==> config.mk <==
export PLATFORM = asap7
export DESIGN_NAME = mealy_seq_detector_flat
export DESIGN_NICKNAME = d
export VERILOG_FILES = /design/src/rtl/mealy_seq_detector_if.sv /design/src/rtl/mealy_seq_detector.sv /design/src/flat_wrapper.sv
export SDC_FILE = /design/constraint.sdc
export NUM_CORES = 1
export LEC_CHECK = 0
export BUFFER_PORTS_ARGS = -buffer_cell BUFx4_ASAP7_75t_R
export CAP_MARGIN = 20
export CORE_AREA = 2 2 6.1 6.3
export CORNER = BC
export DETAILED_ROUTE_END_ITERATION = 10
export DIE_AREA = 0 0 8.1 8.3
export PLACE_DENSITY = 0.74
export SYNTH_ARGS = -nofsm -noshare
export SYNTH_HDL_FRONTEND = slang
export SYNTH_SLANG_ARGS = --single-unit
==> constraint.sdc <==
# times in ps, capacitances in fF
create_clock -name clk -period 475 [get_ports clk]
set_input_delay 71.25 -clock clk [delete_from_list [all_inputs] [get_ports clk]]
set_output_delay 71.25 -clock clk [all_outputs]
set_load 3 [all_outputs]
==> src/rtl/mealy_seq_detector_if.sv <==
// Serial-bit and match-report bundle between a bit source and the Mealy sequence detector.
// The master is the source/controller side; the slave is the detector.
interface mealy_seq_detector_if #(
  parameter int unsigned CNT_W = 8,
  parameter int unsigned PRE_W = 2
);
  logic             en;
  logic             x;
  logic             clr;
  logic             z;
  logic [CNT_W-1:0] match_cnt;
  logic             cnt_sat;
  logic [PRE_W-1:0] prefix;

  modport master (
    output en,
    output x,
    output clr,
    input  z,
    input  match_cnt,
    input  cnt_sat,
    input  prefix
  );

  modport slave (
    input  en,
    input  x,
    input  clr,
    output z,
    output match_cnt,
    output cnt_sat,
    output prefix
  );
endinterface

==> src/rtl/mealy_seq_detector.sv <==
// Parametrised Mealy detector for a PAT_W-bit pattern (MSB first) on a serial stream,
// with overlap selection, qualifying enable, synchronous clear and a saturating match counter.
module mealy_seq_detector #(
  parameter int unsigned PAT_W   = 4,
  parameter              PATTERN = 4'b1011,
  parameter bit          OVERLAP = 1'b1,
  parameter int unsigned CNT_W   = 8
) (
  input logic                 clk,
  input logic                 rst,
  mealy_seq_detector_if.slave bus
);

  localparam int unsigned SW    = (PAT_W > 1) ? $clog2(PAT_W) : 1;
  localparam int unsigned TBL_W = 2 * PAT_W * SW;
  localparam logic [PAT_W-1:0] PAT  = PAT_W'(PATTERN);
  localparam logic [SW-1:0]    LAST = SW'(PAT_W - 1);

  if (PAT_W < 2 || PAT_W > 16) begin : g_bad_width
    $error("mealy_seq_detector: PAT_W must be in 2..16");
  end
  if ((PATTERN >> PAT_W) != 0) begin : g_bad_pattern
    $error("mealy_seq_detector: PATTERN is wider than PAT_W");
  end
  if (CNT_W < 1) begin : g_bad_cnt
    $error("mealy_seq_detector: CNT_W must be at least 1");
  end

  // i-th bit of the pattern in arrival order (i = 0 is received first)
  function automatic logic pbit(input int unsigned i);
    logic [PAT_W-1:0] t;
    t = PAT >> (PAT_W - 1 - i);
    return t[0];
  endfunction

  // Pattern in arrival order, so the expected bit for state s is REV[s]
  function automatic logic [PAT_W-1:0] build_rev();
    logic [PAT_W-1:0] r;
    r = '0;
    for (int unsigned i = 0; i < PAT_W; i++) begin
      r = r | (PAT_W'(pbit(i)) << i);
    end
    return r;
  endfunction

  // Longest proper border of the whole pattern
  function automatic int unsigned border();
    bit ok;
    for (int unsigned k = PAT_W - 1; k > 0; k--) begin
      ok = 1'b1;
      for (int unsigned j = 0; j < k; j++) begin
        if (pbit(j) != pbit(PAT_W - k + j)) ok = 1'b0;
      end
      if (ok) return k;
    end
    return 0;
  endfunction

  // Longest k <= s whose pattern prefix equals the tail of (first s pattern bits, then b)
  function automatic int unsigned fallback(input int unsigned s, input logic b);
    bit   ok;
    logic tb;
    for (int unsigned k = s; k > 0; k--) begin
      ok = 1'b1;
      for (int unsigned j = 0; j < k; j++) begin
        tb = (s + 1 - k + j == s) ? b : pbit(s + 1 - k + j);
        if (pbit(j) != tb) ok = 1'b0;
      end
      if (ok) return k;
    end
    return 0;
  endfunction

  // Next-state table indexed by {s, x}, SW bits per entry, resolved entirely at elaboration
  function automatic logic [TBL_W-1:0] build_next();
    logic [TBL_W-1:0] tbl;
    logic             bb;
    int unsigned      n;
    tbl = '0;
    for (int unsigned s = 0; s < PAT_W; s++) begin
      for (int unsigned b = 0; b < 2; b++) begin
        bb = (b != 0);
        if (bb == pbit(s)) begin
          if (s < PAT_W - 1) n = s + 1;
          else               n = OVERLAP ? border() : 0;
        end else begin
          n = fallback(s, bb);
        end
        tbl = tbl | (TBL_W'(SW'(n)) << ((2 * s + b) * SW));
      end
    end
    return tbl;
  endfunction

  localparam logic [PAT_W-1:0] REV      = build_rev();
  localparam logic [TBL_W-1:0] NEXT_TBL = build_next();

  logic [SW-1:0]    s;
  logic [SW-1:0]    s_nxt;
  logic [CNT_W-1:0] cnt;
  logic             z;
  logic             e;
  logic             cnt_sat;

  always_ff @(posedge clk) begin
    if (rst) begin
      s   <= '0;
      cnt <= '0;
    end else if (bus.clr) begin
      s   <= '0;
      cnt <= '0;
    end else if (bus.en) begin
      s <= s_nxt;
      if (z && !cnt_sat) cnt <= cnt + CNT_W'(1);
    end
  end

  always_comb begin
    logic [PAT_W-1:0] rev_sh;
    logic [TBL_W-1:0] tbl_sh;
    logic [SW:0]      idx;
    s_nxt  = s;
    z      = 1'b0;
    rev_sh = REV >> s;
    e      = rev_sh[0];
    idx    = {s, bus.x};
    tbl_sh = NEXT_TBL >> (idx * SW);
    if (!rst && !bus.clr && bus.en) begin
      s_nxt = tbl_sh[SW-1:0];
      z     = (s == LAST) && (bus.x == e);
    end
  end

  assign cnt_sat       = &cnt;
  assign bus.z         = z;
  assign bus.match_cnt = cnt;
  assign bus.cnt_sat   = cnt_sat;
  assign bus.prefix    = s;

endmodule
==> src/flat_wrapper.sv <==
// flat-port wrapper written by rule: the top's interface ports become plain ports
module mealy_seq_detector_flat 
#(
  parameter int unsigned PAT_W   = 4,
  parameter              PATTERN = 4'b1011,
  parameter bit          OVERLAP = 1'b1,
  parameter int unsigned CNT_W   = 8
)
  (clk, rst, bus_en, bus_x, bus_clr, bus_z, bus_match_cnt, bus_cnt_sat, bus_prefix);
  mealy_seq_detector_if #(.CNT_W(CNT_W)) bus_i ();
  input logic clk;
  input logic rst;
  input wire logic [$bits(bus_i.en)-1:0] bus_en;
  input wire logic [$bits(bus_i.x)-1:0] bus_x;
  input wire logic [$bits(bus_i.clr)-1:0] bus_clr;
  output wire logic [$bits(bus_i.z)-1:0] bus_z;
  output wire logic [$bits(bus_i.match_cnt)-1:0] bus_match_cnt;
  output wire logic [$bits(bus_i.cnt_sat)-1:0] bus_cnt_sat;
  output wire logic [$bits(bus_i.prefix)-1:0] bus_prefix;
  assign bus_i.en = bus_en;
  assign bus_i.x = bus_x;
  assign bus_i.clr = bus_clr;
  assign bus_z = bus_i.z;
  assign bus_match_cnt = bus_i.match_cnt;
  assign bus_cnt_sat = bus_i.cnt_sat;
  assign bus_prefix = bus_i.prefix;
  mealy_seq_detector #(.PAT_W(PAT_W), .PATTERN(PATTERN), .OVERLAP(OVERLAP), .CNT_W(CNT_W)) u_core (.clk(clk), .rst(rst), .bus(bus_i));
endmodule
==> metrics.csv, run 1 <==
metric;value;unit
status;complete, no violations;
First-pass DRT Iterations;2;
fraction of layout cells with a size suffix above 1;39.3;%
CTS H-tree depth;1;
worst hold stages;1;
design area;10.4;sq um
pre-CTS setup slack;200;ps
synthesized instance count;66;
TritonCTS clock tree;built;
CTS resizes;0;
CP arrival;204;ps
1st-iter DRT viols;11;
FILL cells;101;
worst vdd ir;1.53;mV
HPWL after detailed placement;128;microns
maximum buffer depth of the clock tree;2;
Multi-input gate area;3.89;sq um
setup TNS;0;ps
crit start category;primary input;
RSZ-0062 raised after global routing;no;
Worst Path Required;404;ps
max_slew headroom;77.8;%
final hold violation count;0;
Post-route DRC;0;
fmax;3.63;GHz
syn_nets;71;
worst reg2reg path depth;4;
Min Hold Slack;41.6;ps
crit path capture type;primary output;
final WL;151;microns
Seq/Total Area, Yosys;37.4;%
Setup Crit Path Kind;in -> out;
Clock Skew;1.52;ps
area fraction of the dominant cell type after synthesis;37.4;%
die width;8.10;microns
gr usage total;2.99;%
Reg clk slew, reported paths;15;ps
reg-to-reg slack, setup;303;ps
CP Max Fanout;8;
Hold Crit Endpoint;u_core.bus.match_cnt[7];
GRT Residual Overflow;0;
leakage power;6.57;nW
fin. max-slew vios;0;
Final Critical Period;275;ps
Power Dens Cells;5840;mW/mm^2
Yosys reg bits;10;
via/cell ratio;5.29;
row count;15;
first-pass GRT wire length;253;microns
placer congestion estimate;0.515;
Final #Nets;90;
asr flop ratio synth;0;%
launch point of the worst reg-to-reg path;u_core.bus.match_cnt[0];
most common cell in the netlist;INVx1;
Syn Area/Cell;0.118;sq um
distinct cell type count after synthesis;21;
worst slew pin tran;71.1;ps
I/O pins;17;
core area;16.2;sq um
Starting Density;48.2;%
drt wl/cell;1.32;microns
max_cap viols;0;
vias in the first global route;564;
hold buffers post-CTS;0;
Clock Latency Late Sink;29;ps
Die Y;8.30;microns
placed cell area;10.1;sq um
post-route ant nets;0;
worst setup margin;200;ps
Post-synth top flop;DFFHQNx1;
R2R Path End;u_core.bus.match_cnt[6];
Synth Warn #;1;
Sequential Area;2.92;sq um
port bufs;16;
TritonCTS Sinks;10;
crit share post-route;58.0;%
final setup fails;0;
Synth area leaders;DFFHQNx1, INVx1, OR3x1;
clock root buffer;BUFx2;
final core utilization;64.4;%
post-CTS setup buffer count;0;
die area;67.2;sq um
synthesized cell area;7.80;sq um
cell accounting for the most synthesized area;DFFHQNx1;
CTS Buf Count;3;
Worst Hold Class;reg -> reg;
Synth-to-Final Area Change;33.7;%
# diodes;0;
HP Start;u_core.bus.match_cnt[7];
vias;603;
largest net degree at the start of global routing;12;
Commonest cells post-synth;INVx1, DFFHQNx1, OR3x1;
final cells by class:
type | instances | area share, %
multi-input combinational | 39 | 37.3
sequential | 10 | 28.0
timing repair buffer | 16 | 15.7
inverter | 15 | 7.41
clock buffer | 4 | 3.22
tap | 30 | 8.39
worst max-delay path: stages:
cell	delay, ps
BUFx4	17
OR2x2	18
OR5x1	62
INVx8	13
BUFx4	21
logic make-up (layout without fill, tap and decap cells):
logic type             after synthesis  after routing  share of synthesized area [%]
AO/OA/AOI/OAI                       12             12                           17.8
buffers and inverters               17             35                           12.7
AND/OR/NAND/NOR                     27             27                           32.1
flip-flops                          10             10                           37.4
state kept, by name, summed over array words and instances, names as in the netlist:
| register | count |
|---|---|
| u_core.bus.match_cnt | 8 |
| u_core.bus.prefix | 2 |
metal layers:
| layer | vias up | routed length, microns | global-route usage [%] |
|---|---|---|---|
| M7 | - | 0 | 0 |
| M6 | 0 | 0 | 0 |
| M5 | 0 | 5 | 1.12 |
| M4 | 10 | 19 | 2.76 |
| M3 | 27 | 69 | 5.57 |
| M2 | 308 | 56 | 5.30 |
| M1 | 258 | - | - |
placed cells by master, fill, tap and decap left out, drive strengths merged:
master,Yosys,layout
OA21,1,1
INV,15,15
BUF,2,20
NAND2,1,1
AND2,3,3
AO21,5,5
OA211,2,2
NOR2,4,4
OR3,6,6
AO31,1,1
DFFHQN,10,10
OAI21,3,3
OR5,2,2
AND3,5,5
AND5,2,2
OR4,2,2
OR2,2,2
how the worst max path moves through the flow:
stage / startpoint / depth (start not counted) / endpoint / slack [ps]
finish: bus_clr / 5 / bus_z / 200
global route: bus_clr / 5 / bus_z / 197
CTS: bus_clr / 5 / bus_z / 200
detailed placement: bus_clr / 5 / bus_z / 200
global placement: bus_clr / 5 / bus_z / 201
floorplan: bus_clr / 4 / bus_z / 256
power by group:
group          internal (W)    total, W  switching, W
registers         0.0000319   0.0000320   0.000000120
logic            0.00000192  0.00000375    0.00000182
clock network     0.0000135   0.0000252     0.0000116
through the flow:
| step | instances | power [W] |
|---|---|---|
| 5_1_grt | 114 | 0.0000625 |
| 3_3_place_gp | 110 | 0.0000368 |
| 2_1_floorplan | 66 | 0.0000350 |
| 4_1_cts | 114 | 0.0000609 |
| 3_5_place_dp | 110 | 0.0000368 |
| 6_report | 114 | 0.0000609 |
(Power assumes the default switching activity.)
==> run 2, diff against run 1 <==
- ABC_AREA: default -> 1
- CORE_AREA: 2 2 6.1 6.3 -> default
- CORE_MARGIN: default -> 2
- CORE_UTILIZATION: default -> 47
- DIE_AREA: 0 0 8.1 8.3 -> default
- PLACE_DENSITY: 0.74 -> 0.75
- clock period: 475 -> 220 ps (I/O delays scaled with it)
==> metrics.csv, run 2 <==
metric;value;unit
core area;19.1;sq um
Tot Pwr;0.000133;W
most frequent cells in the layout;BUFx4, INVx1, DFFHQNx1;
TritonCTS clock tree;built;
Clock Latency Late Sink;29;ps
# diodes;0;
CP arrival;170;ps
hold buffers post-CTS;0;
Non-Filler Instances;128;
CTS Buf Count;3;
design area;12.5;sq um
leakage power;7.23;nW
Starting Density;50.0;%
Synth-to-Final Area Change;30.3;%
Worst Path Required;187;ps
net switching power;0.0000309;W
CTS resizes;0;
final setup fails;0;
max_cap viols;0;
First-pass DRT Iterations;2;
final WL;168;microns
Power Dens Cells;10700;mW/mm^2
worst slew pin tran;56.7;ps
R2R Path End;u_core.bus.match_cnt[5];
CP Depth;4;
worst vdd ir;3.15;mV
synthesized cell area;9.56;sq um
fmax;4.92;GHz
most common cell after layout, fill and taps aside;BUFx4;
Clock Skew;1.54;ps
cell accounting for the most synthesized area;DFFHQNx1;
# placed instances;124;
Most common cell on crit path;NOR2x2;
CP top delay family;simple AND/OR/NAND/NOR gates;
most common cell in the netlist;INVx1;
top layer in use;M5;
reg-to-reg slack, setup;51;ps
drt wl/cell;1.31;microns
row count;16;
crit start category;flop;
Final Critical Period;203;ps
I/O pins;17;
crit share post-route;92.3;%
HP Start;bus_x;
M2 Wirelength;56;microns
1st-iter DRT viols;6;
WL M3;78;microns
Yosys reg bits;10;
die area;72.4;sq um
HPWL after detailed placement;151;microns
WL M4;17;microns
distinct cell type count after synthesis;15;
Final #Nets;102;
Commonest cells post-synth;INVx1, DFFHQNx1, NAND2x1;
Critical Path Start;u_core.bus.match_cnt[1];
placed cell area;12.1;sq um
TritonCTS Sinks;10;
internal power;0.000102;W
Post-route DRC;0;
die width;8.51;microns
sw frac;23.2;%
syn_nets;81;
worst reg2reg path depth;6;
Post-synth top flop;DFFHQNx1;
first-pass GRT wire length;290;microns
Syn Area/Cell;0.126;sq um
FILL cells;120;
max_slew headroom;82.3;%
Worst Hold Class;in -> reg;
status;complete, no violations;
largest net degree at the start of global routing;9;
post-route ant nets;0;
setup TNS;0;ps
Die Y;8.51;microns
via/cell ratio;5.02;
Comb pwr share;7.2;%
crit path cell chain;NOR2x2 -> NAND2x2 -> NOR2x2 -> BUFx4;
crit path capture type;primary output;
CP max stage delay;50;ps
maximum buffer depth of the clock tree;2;
Setup Crit Path Kind;reg -> out;
CP Buf/Inv Count;1;
area fraction of the dominant cell type after synthesis;30.5;%
final hold violation count;0;
placer congestion estimate;0.496;
max reg flops;8;
synthesized instance count;76;
Clk pwr share;40.8;%
part of the power in registers;52.0;%
Setup crit end;bus_cnt_sat;
CTS H-tree depth;1;
port bufs;16;
GRT Residual Overflow;0;
Synth area leaders;DFFHQNx1, OAI21x1, NOR2x2;
asr flop ratio synth;0;%
RSZ-0062 raised after global routing;no;
Seq/Total Area, Yosys;30.5;%
gr usage total;3.28;%
post-CTS setup buffer count;0;
Synth Warn #;1;
Reg clk slew, reported paths;15;ps
vias in the first global route;651;
vias;643;
fin. max-slew vios;0;
fraction of layout cells with a size suffix above 1;39.6;%
CP Max Fanout;7;
Crit-path slowest cell;DFFHQNx1;
clock root buffer;BUFx2;
launch point of the worst reg-to-reg path;u_core.bus.match_cnt[0];
-- run 2: per-stage QoR --
| stage | util [%] | worst slack (ps) | hold slack (ps) |
|---|---|---|---|
| floorplan | - | 53.5 | 38.6 |
| global placement | 63.4 | 46.5 | 40.7 |
| detailed placement | 63.4 | 44.4 | 41.2 |
| CTS | 65.2 | 16.4 | 24.7 |
| global route | 65.2 | 8.20 | 23.8 |
| finish | 65.2 | 16.9 | 25.0 |
-- run 2: worst min-delay path by stage --
stage | to | slack (ps) | depth (start not counted)
final | u_core.bus.prefix[0] | 25 | 2
after detailed placement | u_core.bus.match_cnt[7] | 41 | 1
after global routing | u_core.bus.prefix[0] | 24 | 2
after CTS | u_core.bus.prefix[0] | 25 | 2
after floorplan | u_core.bus.prefix[0] | 39 | 1
after global placement | u_core.bus.match_cnt[7] | 41 | 1
-- run 2: power by group through the flow --
stage	clock network, W	logic [W]	registers, W
floorplan	0	0.00000492	0.0000716
global placement	0	0.00000941	0.0000716
global route	0.0000574	0.00000989	0.0000692
finish	0.0000543	0.00000955	0.0000693
CTS	0.0000546	0.00000955	0.0000693
detailed placement	0	0.00000955	0.0000716
-- run 2: cell families (layout without fill, tap and decap cells) --
| group | Yosys count | in the layout | synth area share, % |
|---|---|---|---|
| AO/OA/AOI/OAI | 18 | 18 | 21.5 |
| XOR/XNOR | 4 | 4 | 6.71 |
| buffers and inverters | 14 | 34 | 6.40 |
| flip-flops | 10 | 10 | 30.5 |
| AND/OR/NAND/NOR | 30 | 30 | 34.9 |
-- run 2: area by class of cell --
type	count	area [sq um]	share of cell area, %
multi-input combinational	52	6.04	48.4
sequential	10	2.92	23.4
timing repair buffer	16	1.63	13.1
tap	32	0.933	7.49
inverter	14	0.612	4.91
clock buffer	4	0.335	2.69
-- run 2: routing by layer --
| layer | vias up | GRT usage, % |
|---|---|---|
| M7 | - | 0 |
| M6 | 0 | 0 |
| M5 | 0 | 2.20 |
| M4 | 15 | 1.76 |
| M3 | 29 | 5.98 |
| M2 | 322 | 6.28 |
| M1 | 277 | - |
==> run 3, diff against run 2 <==
- CTS_BUF_LIST: default -> BUFx16f_ASAP7_75t_R
==> metrics.csv, run 3 (synthesis results as in run 2) <==
metric;value;unit
M4 usage;1.99;%
Starting Density;50.0;%
crit path cell chain;NOR2x2 -> NAND2x2 -> NOR2x2 -> BUFx4;
TritonCTS clock tree;built;
vias;654;
via/cell ratio;5.11;
Synth-to-Final Area Change;37.5;%
# diodes;0;
Sequential Area;2.92;sq um
Most common cell on crit path;NOR2x2;
Reg clk slew, reported paths;6;ps
Worst Path Required;187;ps
TritonCTS Sinks;10;
placer congestion estimate;0.496;
port bufs;16;
maximum buffer depth of the clock tree;2;
max reg flops;8;
CTS resizes;0;
CP arrival;166;ps
RSZ-0062 raised after global routing;no;
I/O pins;17;
gr usage total;3.50;%
die width;8.51;microns
most common cell after layout, fill and taps aside;BUFx4;
first-pass GRT wire length;303;microns
final hold violation count;0;
Clock Latency Late Sink;27;ps
hold buffers post-CTS;0;
row count;16;
Final Critical Period;199;ps
max_cap viols;0;
FILL cells;110;
post-route ant nets;0;
leakage power;8.03;nW
Die Y;8.51;microns
Post-route DRC;0;
fin. max-slew vios;0;
Power Dens Cells;18400;mW/mm^2
final core utilization;68.8;%
CP max stage delay;47;ps
CTS Buf Count;3;
vias in the first global route;650;
post-CTS setup buffer count;0;
CP Max Fanout;7;
fraction of layout cells with a size suffix above 1;39.6;%
First-pass DRT Iterations;2;
HPWL after detailed placement;151;microns
crit start category;flop;
Worst Hold Class;in -> reg;
GRT Max-Usage Layer;M2;
M3 GRT Util;6.38;%
Final #Nets;102;
max_slew headroom;82.0;%
Crit-path slowest cell;DFFHQNx1;
reg-to-reg slack, setup;50;ps
most frequent cells in the layout;BUFx4, INVx1, DFFHQNx1;
Multi-input gate area;6.04;sq um
crit share post-route;90.3;%
setup TNS;0;ps
status;complete, no violations;
CTS H-tree depth;1;
worst vdd ir;5.94;mV
drt wl/cell;1.38;microns
crit path capture type;primary output;
Setup Crit Path Kind;reg -> out;
worst slew pin tran;57.4;ps
GRT Residual Overflow;0;
Clock Skew;0.742;ps
die area;72.4;sq um
final setup fails;0;
M2 GRT Util;6.68;%
1st-iter DRT viols;2;
fmax;5.04;GHz
final WL;176;microns
largest net degree at the start of global routing;9;
core area;19.1;sq um
clock root buffer;BUFx16f;
[run 3: cell count changes in the layout (fill, tap and decap cells not counted), sizes merged]
cell	delta
BUF	-1
INV	+1
[run 3: path summary, 6_finish.rpt]
kind | from | endpoint | cells after the start
worst max-delay path | u_core.bus.match_cnt[1] | bus_cnt_sat | 4
worst min-delay path | bus_x | u_core.bus.prefix[0] | 2
worst max register to register | u_core.bus.match_cnt[1] | u_core.bus.match_cnt[0] | 6
worst min register to register | u_core.bus.match_cnt[7] | u_core.bus.match_cnt[7] | 1
[run 3: power by group]
part           switching, W  internal [W]
combinational    0.00000539    0.00000415
sequential      0.000000429     0.0000700
clock             0.0000369      0.000125
[run 3: layout make-up]
type	instances	area share [%]
Tap cell	32	7.10
Timing Repair Buffer	16	12.4
Clock inverter	1	0.443
Multi-Input combinational cell	52	45.9
Sequential cell	10	22.2
Clock buffer	3	7.32
Inverter	14	4.66
[run 3: through the flow]
| step | power [W] | cell area, sq um | instances | worst slack, ps | hold WS, ps |
|---|---|---|---|---|---|
| after floorplan | 0.0000765 | 9.56 | 76 | 53.5 | 38.6 |
| after global placement | 0.0000810 | 12.1 | 124 | 46.5 | 40.7 |
| after detailed placement | 0.0000812 | 12.1 | 124 | 44.4 | 41.2 |
| after CTS | 0.000242 | 13.2 | 128 | 21.0 | 29.1 |
| after global routing | 0.000247 | 13.2 | 128 | 13.7 | 29.0 |
| final | 0.000242 | 13.2 | 128 | 21.4 | 29.5 |
[run 3: critical path, delay by kind of cell (launching register included)]
family	cells	cell delay [ps]
flip-flops	1	47
AND/OR/NAND/NOR	3	61
buffers and inverters	1	28
[run 3: layer usage]
layer  vias to the layer above  wire length (microns)
M5                           0                     16
M2                         335                     61
M1                         277                      -
M3                          26                     81
M6                           0                      0
M7                           -                      0
M4                          16                     16
